==> config.mk <==
export PLATFORM = ihp-sg13g2
export DESIGN_NAME = mul_arbiter
export DESIGN_NICKNAME = d
export VERILOG_FILES = /design/src/rtl/mul_arb_pkg.sv /design/src/rtl/rr_arbiter.sv /design/src/rtl/mul_arbiter.sv
export SDC_FILE = /design/constraint.sdc
export NUM_CORES = 1
export LEC_CHECK = 0
export BUFFER_PORTS_ARGS = -buffer_cell sg13g2_buf_2
export CORE_ASPECT_RATIO = 1.75
export CORE_MARGIN = 20
export CORE_UTILIZATION = 45
export CTS_BUF_LIST = sg13g2_buf_4 sg13g2_buf_8
export CTS_CLUSTER_SIZE = 6
export DETAILED_ROUTE_END_ITERATION = 6
export PLACE_DENSITY = 0.75
export SLEW_MARGIN = 20
export SYNTH_ARGS = -nofsm -noshare
export SYNTH_HDL_FRONTEND = slang
export SYNTH_HIERARCHICAL = 1
export SYNTH_SLANG_ARGS = --single-unit
==> constraint.sdc <==
create_clock -name clk -period 2.3 [get_ports clk]
set_clock_uncertainty 0.2 [all_clocks]
set_input_delay 0.23 -clock clk [delete_from_list [all_inputs] [get_ports clk]]
set_output_delay 0.23 -clock clk [all_outputs]
set_load 0.005 [all_outputs]
==> src/rtl/mul_arb_pkg.sv <==
// Shared types and widths for the multiplier arbiter.
// Holds the controller state encoding and the operand/result widths.
package mul_arb_pkg;

    localparam int unsigned OP_W  = 8;
    localparam int unsigned RES_W = 16;

    typedef enum logic [2:0] {
        ST_IDLE,
        ST_ISSUE,
        ST_WAIT_BUSY,
        ST_RUN,
        ST_RESP
    } state_t;

    // Index width for a requester vector, never narrower than one bit.
    function automatic int unsigned idx_width(input int unsigned n);
        return (n > 1) ? $clog2(n) : 1;
    endfunction

endpackage

==> src/rtl/rr_arbiter.sv <==
// Round-robin pick: the first active request after the last grant wins.
module rr_arbiter
    import mul_arb_pkg::*;
#(
    parameter int unsigned N_REQ = 4,
    parameter int unsigned IDX_W = idx_width(N_REQ)
) (
    input  logic [N_REQ-1:0] req,
    input  logic [IDX_W-1:0] last,
    output logic [N_REQ-1:0] grant_c,
    output logic [IDX_W-1:0] idx_c,
    output logic             valid_c
);

    always_comb begin
        grant_c = '0;
        idx_c   = '0;
        valid_c = 1'b0;
        // Offset N_REQ wraps back to the last grantee, so it ranks lowest.
        for (int k = 1; k <= int'(N_REQ); k++) begin
            int j;
            j = (int'(last) + k) % int'(N_REQ);
            if (!valid_c && req[IDX_W'(j)]) begin
                valid_c              = 1'b1;
                grant_c[IDX_W'(j)]   = 1'b1;
                idx_c                = IDX_W'(j);
            end
        end
    end

endmodule

==> src/rtl/mul_arbiter.sv <==
// Shares one multi-cycle multiplier between N_REQ requesters, one operation
// in flight, with start and run timeouts reported through rsp_err.
module mul_arbiter
    import mul_arb_pkg::*;
#(
    parameter int unsigned N_REQ    = 4,
    parameter int unsigned START_TO = 4,
    parameter int unsigned TIMEOUT  = 64
) (
    input  logic                  clk,
    input  logic                  rst,
    input  logic [N_REQ-1:0]      req_valid,
    input  logic [OP_W*N_REQ-1:0] req_a,
    input  logic [OP_W*N_REQ-1:0] req_b,
    output logic [N_REQ-1:0]      req_ready,
    output logic [N_REQ-1:0]      rsp_valid,
    input  logic [N_REQ-1:0]      rsp_ready,
    output logic [RES_W-1:0]      rsp_result,
    output logic                  rsp_err,
    output logic [OP_W-1:0]       mul_a,
    output logic [OP_W-1:0]       mul_b,
    output logic                  mul_start,
    input  logic                  mul_busy,
    input  logic [RES_W-1:0]      mul_result
);

    localparam int unsigned IDX_W   = idx_width(N_REQ);
    localparam int unsigned CNT_MAX = (START_TO > TIMEOUT) ? START_TO : TIMEOUT;
    localparam int unsigned CNT_W   = $clog2(CNT_MAX + 1);

    // Counters hold the cycles already spent, so the limit is one below.
    localparam logic [CNT_W-1:0] START_LIM   = CNT_W'(START_TO - 1);
    localparam logic [CNT_W-1:0] TIMEOUT_LIM = CNT_W'(TIMEOUT - 1);
    localparam logic [CNT_W-1:0] CNT_SAT     = '1;

    state_t           state;
    logic [IDX_W-1:0] last_grant;
    logic [IDX_W-1:0] gnt_idx;
    logic [N_REQ-1:0] gnt_oh;
    logic [CNT_W-1:0] cnt;

    logic [N_REQ-1:0] arb_grant_c;
    logic [IDX_W-1:0] arb_idx_c;
    logic             arb_valid_c;
    logic [OP_W-1:0]  sel_a_c;
    logic [OP_W-1:0]  sel_b_c;
    logic [CNT_W-1:0] cnt_inc_c;

    rr_arbiter #(
        .N_REQ (N_REQ),
        .IDX_W (IDX_W)
    ) u_rr_arbiter (
        .req     (req_valid),
        .last    (last_grant),
        .grant_c (arb_grant_c),
        .idx_c   (arb_idx_c),
        .valid_c (arb_valid_c)
    );

    // Operand mux driven by the one-hot grant.
    always_comb begin
        sel_a_c = '0;
        sel_b_c = '0;
        for (int i = 0; i < int'(N_REQ); i++) begin
            if (arb_grant_c[i]) begin
                sel_a_c = sel_a_c | req_a[i*OP_W +: OP_W];
                sel_b_c = sel_b_c | req_b[i*OP_W +: OP_W];
            end
        end
    end

    assign cnt_inc_c = (cnt == CNT_SAT) ? cnt : cnt + CNT_W'(1);

    // Controller: all outputs registered, so each is set on entry to its state.
    always_ff @(posedge clk or posedge rst) begin
        if (rst) begin
            state      <= ST_IDLE;
            last_grant <= IDX_W'(N_REQ - 1);
            gnt_idx    <= '0;
            gnt_oh     <= '0;
            cnt        <= '0;
            req_ready  <= '0;
            rsp_valid  <= '0;
            rsp_result <= '0;
            rsp_err    <= 1'b0;
            mul_a      <= '0;
            mul_b      <= '0;
            mul_start  <= 1'b0;
        end else begin
            req_ready <= '0;
            mul_start <= 1'b0;
            case (state)
                ST_IDLE: begin
                    if (arb_valid_c) begin
                        gnt_idx   <= arb_idx_c;
                        gnt_oh    <= arb_grant_c;
                        req_ready <= arb_grant_c;
                        mul_a     <= sel_a_c;
                        mul_b     <= sel_b_c;
                        mul_start <= 1'b1;
                        state     <= ST_ISSUE;
                    end
                end
                ST_ISSUE: begin
                    cnt   <= '0;
                    state <= ST_WAIT_BUSY;
                end
                ST_WAIT_BUSY: begin
                    if (mul_busy) begin
                        cnt   <= '0;
                        state <= ST_RUN;
                    end else if (cnt >= START_LIM) begin
                        rsp_err    <= 1'b1;
                        rsp_result <= '0;
                        rsp_valid  <= gnt_oh;
                        state      <= ST_RESP;
                    end else begin
                        cnt <= cnt_inc_c;
                    end
                end
                ST_RUN: begin
                    if (!mul_busy) begin
                        rsp_err    <= 1'b0;
                        rsp_result <= mul_result;
                        rsp_valid  <= gnt_oh;
                        state      <= ST_RESP;
                    end else if (cnt >= TIMEOUT_LIM) begin
                        rsp_err    <= 1'b1;
                        rsp_result <= '0;
                        rsp_valid  <= gnt_oh;
                        state      <= ST_RESP;
                    end else begin
                        cnt <= cnt_inc_c;
                    end
                end
                ST_RESP: begin
                    // Only the granted requester can retire the response.
                    if (rsp_ready[gnt_idx]) begin
                        rsp_valid  <= '0;
                        last_grant <= gnt_idx;
                        state      <= ST_IDLE;
                    end
                end
                default: state <= ST_IDLE;
            endcase
        end
    end

endmodule

==> flow_metrics.tcl, run 1 <==
set metrics [dict create \
    setup.worst_path.end_class "register" \
    avgSynthCellArea_um2 16.9 \
    seq_area_frac_synth_pct 54.3 \
    overflow 0 \
    fmax_mhz 578 \
    cts_resized 0 \
    antenna_found_initial 0 \
    hold_viol_final 0 \
    ys_seq_elements 60 \
    holdWs_ns 0.0874 \
    reg2reg_slack_ns 0.57 \
    grt_pass1_vias 3005 \
    dp_hpwl_um 10800 \
    drt_wl_total_um 13500 \
    drtAntennaViolNets 0 \
    num_rows 37 \
    htree_num_levels 4 \
    grt_pass1_wl_um 20600 \
    rsz0062_at_grt "false" \
    clock_tree.root_cell "buf_8" \
    io_buffers 132 \
    die-area_mm2 0.0227 \
    clock_sinks 60 \
    post_drt_via_cell_ratio 6.05 \
    path_class "reg2reg" \
    tightest_slew_ns 0.441 \
    drive_gt1_share_pct 30.7 \
    place.gp.congestion 0.630 \
    fin_cells 498 \
    yosys.area.top_type "dfrbpq_1" \
    period_minus_slack_ns 1.73 \
    cp.required_ns 2.21 \
    ys_warn_count 4 \
    cts.reportedPaths.clkPinSlew_ns 0.03 \
    route.detailed.drc 0 \
    cap_violations 0 \
    die-width_um 123 \
    insertion_delay_ns 0.22 \
    finalMaxSlewViolations 0 \
    synthFlopType "dfrbpq_1" \
    grt_max_degree 18 \
    hp-class "reg2reg" \
    ir_drop_mv 4.88 \
    setup-violations-final 0 \
    dp_cells 461 \
    avgRoutedWirePerCell_um 27.2 \
    total_leakage_power_nw 323 \
    die_h_um 185 \
    start_util_pct 46.9 \
    critPathLaunchType "register" \
    synth_top_area_share_pct 54.3 \
    first_pass_iters 4 \
    cts_buffer_depth 2 \
    violations "max-fanout violations" \
    path_max_fanout 8 \
    synthesis.area_mm2 0.00541 \
    ys_types 28 \
    gr-usage-all-layers_pct 8.38 \
    syn_to_final_growth_pct 34.7 \
    synth_area_leaders "dfrbpq_1 (54%), a22oi_1 (7.4%), o21ai_1 (6.0%), a21oi_1 (4.9%), a21o_1 (4.7%)" \
    powerDensity_mw_per_mm2 574 \
    fin_setup_tns_ns 0 \
    maxSlewHeadroom_pct 82.4 \
    cts_tree "built" \
    postSynthCellCount 320 \
    fin_crit_sh_pct 75.3 \
    nNetsFinal 587 \
    outcome "finished with violations" \
    numCtsBuffers 17 \
    drtIter0Drc 185 \
    antenna-diode-count 0 \
    drv_fanout 1 \
    post-route-util_pct 63.1 \
    post-cts-setup-buffers 0 \
    core-area_mm2 0.0115 \
    num_vias 3015 \
    ios 133 \
    cp.arrival_ns 1.64 \
    n_tap_cell 0 \
]
==> synth_stat cells, types with 2 or more instances <==
cell,number
dfrbpq_1,60
a22oi_1,37
inv_1,36
o21ai_1,36
a21oi_1,29
nand2_1,27
a21o_1,20
buf_1,15
and2_1,12
nand3_1,8
nand2b_1,7
nor2_1,6
nor2b_1,6
mux2_1,5
buf_8,2
nand3b_1,2
==> final timing paths <==
kind / from / endpoint / cells after the start
min in group asynchronous: rst / req_ready[1] / 2
worst max register to register: last_grant[1] / mul_a[4] / 9
worst max-delay path: last_grant[1] / mul_a[4] / 9
worst min-delay path: gnt_oh[1] / rsp_valid[1] / 2
max in group asynchronous: rst / rsp_result[13] / 5
worst min register to register: gnt_oh[1] / rsp_valid[1] / 2
==> power by group <==
group | switching (mW) | internal (mW) | total, mW
clock network | 0.294 | 0.541 | 0.835
logic | 0.591 | 0.575 | 1.17
registers | 0.159 | 2.02 | 2.18
==> flip-flops by register name, indices dropped and copies added (netlist names) <==
name        count
last_grant      2
rsp_valid       4
gnt_oh          4
req_ready       4
gnt_idx         2
mul_b           8
state           3
mul_a           8
rsp_result     16
mul_start       1
cnt             7
rsp_err         1
==> layout by cell type (no fill, tap or decap) <==
| cell | count |
|---|---|
| buf_2 | 132 |
| nor3_2 | 1 |
| mux2_1 | 5 |
| mux4_1 | 1 |
| nor3_1 | 1 |
| and4_2 | 1 |
| inv_1 | 40 |
| a22oi_1 | 37 |
| and2_1 | 12 |
| nor2b_1 | 6 |
| and3_1 | 1 |
| buf_1 | 26 |
| nand2_1 | 27 |
| nand2b_1 | 7 |
| nand3_1 | 8 |
| a21oi_1 | 29 |
| or4_1 | 1 |
| dlygate4sd3_1 | 16 |
| a221oi_1 | 1 |
| nor4_1 | 1 |
| nand3b_1 | 2 |
| o21ai_1 | 36 |
| dfrbpq_1 | 60 |
| nor2_1 | 6 |
| tielo | 2 |
| buf_8 | 17 |
| a21o_1 | 20 |
| inv_4 | 1 |
| nor4_2 | 1 |
==> area by class of cell <==
cell class	instances	area, µm²
tie cells	2	14.5
repair buffers	174	1650
clock inverters	4	21.8
fillers	575	4260
flip-flops and latches	60	2940
inverters	37	207
multi-input cells	204	2060
clock buffers	17	401
==> stage by stage <==
step	power (mW)	setup WS (ns)	instance area (µm²)
final	4.18	0.568	7290
after global routing	4.39	0.413	7290
after CTS	4.20	0.588	7290
after detailed placement	3.34	0.593	6600
after global placement	3.30	0.619	6600
after floorplan	2.87	0.610	5420
==> per-layer routing <==
layer	wire length [µm]	track usage, %	share of wire, %	vias to the layer above
Metal3	6010	12.8	44	99
Metal2	6880	21.7	51	1396
Metal4	642	0.296	4.7	0
Metal1	-	-	-	1520
Metal5	0	0	0	-
==> cells by family (layout without fill, tap and decap cells) <==
logic type | Yosys count | count (layout) | synth area share [%]
other | 1 | 2 | 0.134
flip-flops | 60 | 60 | 54.3
AO/OA/AOI/OAI | 123 | 123 | 23.3
AND/OR/NAND/NOR | 75 | 75 | 12.3
buffers and inverters | 55 | 232 | 7.55
multiplexers | 6 | 6 | 2.38
==> worst max-delay path, cell delays in order (launching register included) <==
cell and delay [ns]:
dfrbpq_1 0.18, inv_1 0.09, buf_1 0.15, nor2b_1 0.05, o21ai_1 0.09, nor2b_1 0.34
buf_1 0.25, a22oi_1 0.09, a21oi_1 0.10, a21o_1 0.08
==> what timing repair did <==
action                     CTS  global route
setup endpoints to repair    0             0
hold endpoints to repair    16             0
hold buffers                16             0
No activity file was read; power rests on OpenSTA's default activity.
==> run 2, diff against run 1 <==
- ABC_AREA: unset -> 1
- PLACE_DENSITY: 0.75 -> 0.73
- clock period: 2.3 -> 1.7 ns (I/O delays scaled with it)
==> flow_metrics.tcl, run 2 <==
set metrics [dict create \
    yosys.area_share.simple_pct 37.0 \
    synth_top_area_share_pct 47.9 \
    synth_area_leaders "dfrbpq_1 (48%), nand2_1 (19%), mux2_1 (4.7%), nand2_2 (4.6%), nand4_1 (3.9%)" \
    yosysMostFrequentCell "nand2_1" \
    drt_wl_total_um 14200 \
    reg_top3 "rsp_result (16), mul_a (8), mul_b (8)" \
    fmax_mhz 610 \
    synthesis.area_mm2 0.00613 \
    hp-start "req_a[4]" \
    path_max_fanout 8 \
    num_rows 40 \
    overflow 0 \
    yosys.area.top_type "dfrbpq_1" \
    route.detailed.drc 0 \
    start_util_pct 46.2 \
    numCtsBuffers 17 \
    hp-class "in2reg" \
    powerDensity_mw_per_mm2 763 \
    critPathLaunchType "register" \
    setup.worst_path.end_class "register" \
    synth_xor_area_share_pct 0.710 \
    period_minus_slack_ns 1.64 \
    synth_compound_area_share_pct 3.20 \
    cts.reportedPaths.clkPinSlew_ns 0.03 \
    maxSlewHeadroom_pct 90.2 \
    fin_crit_sh_pct 96.4 \
    hold_path_end "mul_a[4]" \
    drtAntennaViolNets 0 \
    reg2reg_slack_ns 0.06 \
    syn_to_final_growth_pct 35.1 \
    outcome "finished with violations" \
    finalMaxSlewViolations 0 \
    antenna-diode-count 0 \
    ys_warn_count 4 \
    regMostFlops "rsp_result" \
    ys_top_cells_by_count "nand2_1 (161), dfrbpq_1 (60), nand2_2 (26)" \
    num_vias 3388 \
    dp_cells 572 \
    fin_cells 619 \
    cp.arrival_ns 1.54 \
    clock_tree.root_cell "buf_8" \
    setup-violations-final 0 \
    avgRoutedWirePerCell_um 22.9 \
    io_buffers 132 \
    hold_depth 4 \
    cts_buffer_depth 2 \
    synth.area.mux_share_pct 4.74 \
    hold_viol_final 0 \
    avgSynthCellArea_um2 14.6 \
    total_leakage_power_nw 372 \
    tightest_slew_ns 0.247 \
    grt_pass1_wl_um 22100 \
    ys_types 27 \
    final_cell_mix "nand2_1 (154), buf_2 (139), dfrbpq_1 (59)" \
    r2r_cells 14 \
    antenna_found_initial 0 \
    place.gp.congestion 0.619 \
    die_h_um 194 \
    ys_seq_elements 60 \
    nNetsFinal 708 \
    layout_commonest_cell "nand2_1" \
    drtIter0Drc 171 \
    htree_num_levels 4 \
    die-width_um 128 \
    postSynthCellCount 419 \
    cts_tree "built" \
    ios 133 \
    core-area_mm2 0.0133 \
    path_class "reg2reg" \
    grt_max_degree 18 \
    insertion_delay_ns 0.22 \
    grt_pass1_vias 3341 \
    rsz0062_at_grt "true" \
    synthFlopType "dfrbpq_1" \
    ir_drop_mv 7.85 \
    n_tap_cell 0 \
    largest_reg_flops 16 \
    post_drt_via_cell_ratio 5.47 \
    seq_area_frac_synth_pct 47.9 \
    drive_gt1_share_pct 34.2 \
    total_power_mw 6.32 \
    synth_comb_area_leader "simple AND/OR/NAND/NOR gates" \
    clock_sinks 60 \
    r2r_start "last_grant[0]" \
    violations "max-fanout violations" \
    r2r_end "mul_b[0]" \
    die-area_mm2 0.0249 \
    cap_violations 0 \
    drv_fanout 1 \
    dp_hpwl_um 11600 \
    gr-usage-all-layers_pct 7.99 \
    cp.required_ns 1.60 \
    first_pass_iters 4 \
]
-- run 2: what timing repair did --
item | in CTS | in global routing
cloned | 0 | 0
pin swaps | 1 | 15
setup endpoints to repair | 15 | 32
setup buffers | 1 | 9
resized for setup | 3 | 18
hold buffers | 16 | 0
hold endpoints to repair | 16 | 0
-- run 2: kinds of logic after synthesis --
kind of cell,count (synthesis)
other,1
AND/OR/NAND/NOR,273
AO/OA/AOI/OAI,20
XOR/XNOR,3
flip-flops,60
buffers and inverters,46
multiplexers,16
-- run 2: layout make-up --
cell class | count | area (µm²)
multi-input combinational | 312 | 2840
timing repair buffer | 197 | 1900
fill | 697 | 5000
inverter | 27 | 160
tie | 2 | 14.5
clock inverter | 4 | 21.8
sequential | 60 | 2940
clock buffer | 17 | 401
-- run 2: worst max-delay path: stages (launching register included) --
cell	delay, ns
dfrbpq_2	0.20
inv_4	0.03
buf_8	0.08
xnor2_1	0.12
nor2_2	0.09
nor2_2	0.06
nand2_2	0.04
nor2b_1	0.04
nor2b_1	0.06
nand3_1	0.12
buf_8	0.12
buf_2	0.08
nand2_1	0.03
nand4_1	0.11
mux2_1	0.14
-- run 2: report_power, final --
part	switching, mW	internal, mW	total [mW]
clock	0.388	0.731	1.12
combinational	1.17	1.16	2.33
sequential	0.179	2.68	2.86
-- run 2: how the worst max path moves through the flow --
stage	to	from	slack [ns]	cells past startpoint
after floorplan	cnt[0]	rst	0.07	1
after global placement	mul_a[3]	last_grant[0]	0.05	13
after detailed placement	mul_b[6]	last_grant[0]	-0.07	14
after CTS	mul_b[6]	last_grant[0]	0.002	15
after global routing	mul_b[0]	last_grant[0]	-0.05	15
final	mul_b[0]	last_grant[0]	0.06	14
-- run 2: stage by stage --
step | TNS [ns] | util [%] | worst slack, ns | hold WS (ns) | instance area, µm²
floorplan | 0 | - | 0.0695 | 0.0679 | 6140
global placement | 0 | 56.0 | 0.0519 | 0.0754 | 7430
detailed placement | -0.496 | 56.0 | -0.0703 | 0.0779 | 7430
CTS | 0 | 61.3 | 0.00207 | 0.0150 | 8140
global route | -0.405 | 62.3 | -0.0456 | 0.0209 | 8280
finish | 0 | 62.3 | 0.0612 | 0.0305 | 8280
-- run 2: layer usage --
| metal | global-route usage, % | routed length, µm | vias up |
|---|---|---|---|
| Metal3 | 12.4 | 6070 | 76 |
| Metal5 | 0 | 0 | - |
| Metal2 | 20.2 | 7660 | 1529 |
| Metal1 | - | - | 1783 |
| Metal4 | 0.164 | 476 | 0 |
==> run 3, diff against run 2 <==
- clock period: 1.7 -> 1.9 ns (I/O delays scaled with it)
==> flow_metrics.tcl, run 3 (same netlist as run 2, synthesis figures left out) <==
set metrics [dict create \
    outcome "finished with violations" \
    violations "max-fanout violations" \
    place.gp.congestion 0.627 \
    rsz0062_at_grt "false" \
    drt_wl_total_um 14200 \
    p_clk_share_pct 18.1 \
    metal3_usage_pct 11.8 \
    crit_top_cell "nor2b_1" \
    path_max_fanout 8 \
    powerDensity_mw_per_mm2 678 \
    crit_chain "inv_2 -> buf_8 -> xnor2_1 -> nor2_1 -> nor2_2 -> nand2_2 -> nor2b_1 -> nor2b_1 -> nand3_1 -> buf_2 -> buf_4 -> nand2_1 -> nand4_1 -> mux2_1" \
    p_switching_mw 1.52 \
    grt_max_degree 18 \
    seqPwrFrac_pct 46.7 \
    n_tap_cell 0 \
    ios 133 \
    cap_violations 0 \
    drtIter0Drc 138 \
    htree_num_levels 4 \
    maxSlewHeadroom_pct 89.0 \
    nNetsFinal 696 \
    p_int_mw 3.98 \
    post-route-util_pct 61.0 \
    ir_drop_mv 8.83 \
    io_buffers 132 \
    layout_commonest_cell "nand2_1" \
    first_pass_iters 4 \
    regMostFlops "rsp_result" \
    setup.worst_path.end_class "register" \
    die_h_um 194 \
    finalMaxSlewViolations 0 \
    period_minus_slack_ns 1.75 \
    route.detailed.drc 0 \
    nFillCells 698 \
    dp_hpwl_um 11600 \
    largest_reg_flops 16 \
    top_usage_layer "Metal2" \
    cts.reportedPaths.clkPinSlew_ns 0.03 \
    antenna-diode-count 0 \
    grt_pass1_vias 3288 \
    grt_pass1_wl_um 21700 \
    critPathLaunchType "register" \
    die-area_mm2 0.0249 \
    antenna_found_initial 0 \
    tightest_slew_ns 0.276 \
    swShare_pct 27.6 \
    core-area_mm2 0.0133 \
    path_class "reg2reg" \
    fmax_mhz 573 \
    num_vias 3250 \
    max_stage_delay_ns 0.19 \
    final_cell_mix "nand2_1 (158), buf_2 (138), dfrbpq_1 (60)" \
    clock_sinks 60 \
    num_rows 40 \
    regArea_mm2 0.00294 \
    insertion_delay_ns 0.23 \
    syn_to_final_growth_pct 32.2 \
    drv_fanout 1 \
    post_drt_via_cell_ratio 5.35 \
    gr-usage-all-layers_pct 7.90 \
    cts_tree "built" \
    fin_setup_tns_ns 0 \
    drtAntennaViolNets 0 \
    cts_buffer_depth 2 \
    slowest_stage "dfrbpq_1" \
    numCtsBuffers 17 \
    cp.required_ns 1.80 \
    start_util_pct 46.2 \
    clock_tree.root_cell "buf_8" \
    setup-violations-final 0 \
    die-width_um 128 \
    grtUsagemetal4_pct 0.327 \
    multi_input_area_mm2 0.00281 \
    global_route.usage.metal2_pct 20.3 \
    worst-path-buf-inv 4 \
    overflow 0 \
    critPathTopFamily "simple AND/OR/NAND/NOR gates" \
    cp.arrival_ns 1.65 \
    avgRoutedWirePerCell_um 23.4 \
    power_frac_comb_pct 35.1 \
    reg_top3 "rsp_result (16), mul_a (8), mul_b (8)" \
    fin_crit_sh_pct 91.8 \
    hold_viol_final 0 \
    drive_gt1_share_pct 32.6 \
    hp-class "in2reg" \
    total_leakage_power_nw 382 \
]
-- run 3: cell count changes in the layout (fill, tap and decap cells not counted), moves of 3 or more --
cell	change
nand2_2	-4
nor2_2	-4
nor2_1	+4
nand2_1	+4
buf_8	-3
buf_1	-8
-- run 3: power by group through the flow --
stage,Sequential [mW],Combinational (mW),Clock [mW]
after CTS,2.57,1.87,1.02
after global placement,2.57,1.80,0
after floorplan,2.56,1.25,0
final,2.57,1.93,0.997
after global routing,2.61,2.14,1.07
after detailed placement,2.58,1.85,0
-- run 3: final cells by class --
cell class	instances	share of cell area (%)
Sequential cell	60	36.3
Clock buffer	17	4.95
Clock inverter	4	0.269
Multi-Input combinational cell	312	34.7
Timing Repair Buffer	185	21.7
Tie cell	2	0.179
Inverter	27	1.93
-- run 3: stage by stage --
step	hold slack, ns	worst slack (ns)	area (µm²)	std cells	power (mW)
3_5_place_dp	0.0781	0.0620	7360	565	4.43
2_1_floorplan	0.0679	0.250	6140	420	3.80
6_report	0.0514	0.155	8100	607	5.50
5_1_grt	0.0520	0.0209	8100	607	5.81
3_3_place_gp	0.0750	0.0873	7360	565	4.36
4_1_cts	0.0447	0.0283	8050	602	5.46
-- run 3: repair_timing --
action	CTS	global route
gates resized for setup	0	8
hold buffers	16	0
setup buffers	0	5
setup endpoints to repair	0	15
endpoints found under the hold margin	16	0
-- run 3: path summary, 6_finish.rpt --
kind	from	endpoint	slack, ns	depth (start not counted)
min in group asynchronous	rst	mul_a[7]	0.07	2
worst max register to register	last_grant[0]	mul_a[2]	0.15	14
worst min register to register	rsp_result[6]	rsp_result[6]	0.09	2
worst max-delay path	last_grant[0]	mul_a[2]	0.15	14
worst min-delay path	req_b[13]	mul_b[5]	0.05	4
max in group asynchronous	rst	rsp_result[14]	0.89	4
-- run 3: worst min-delay path, cell delays in order --
cell     delay (ns)
buf_2          0.05
nand2_1        0.05
nand4_1        0.04
mux2_1         0.08
-- run 3: layer usage --
metal / vias to the layer above / routed length (µm)
Metal1: 1751 / -
Metal2: 1436 / 7930
Metal3: 63 / 5890
Metal4: 0 / 356
Metal5: - / 0
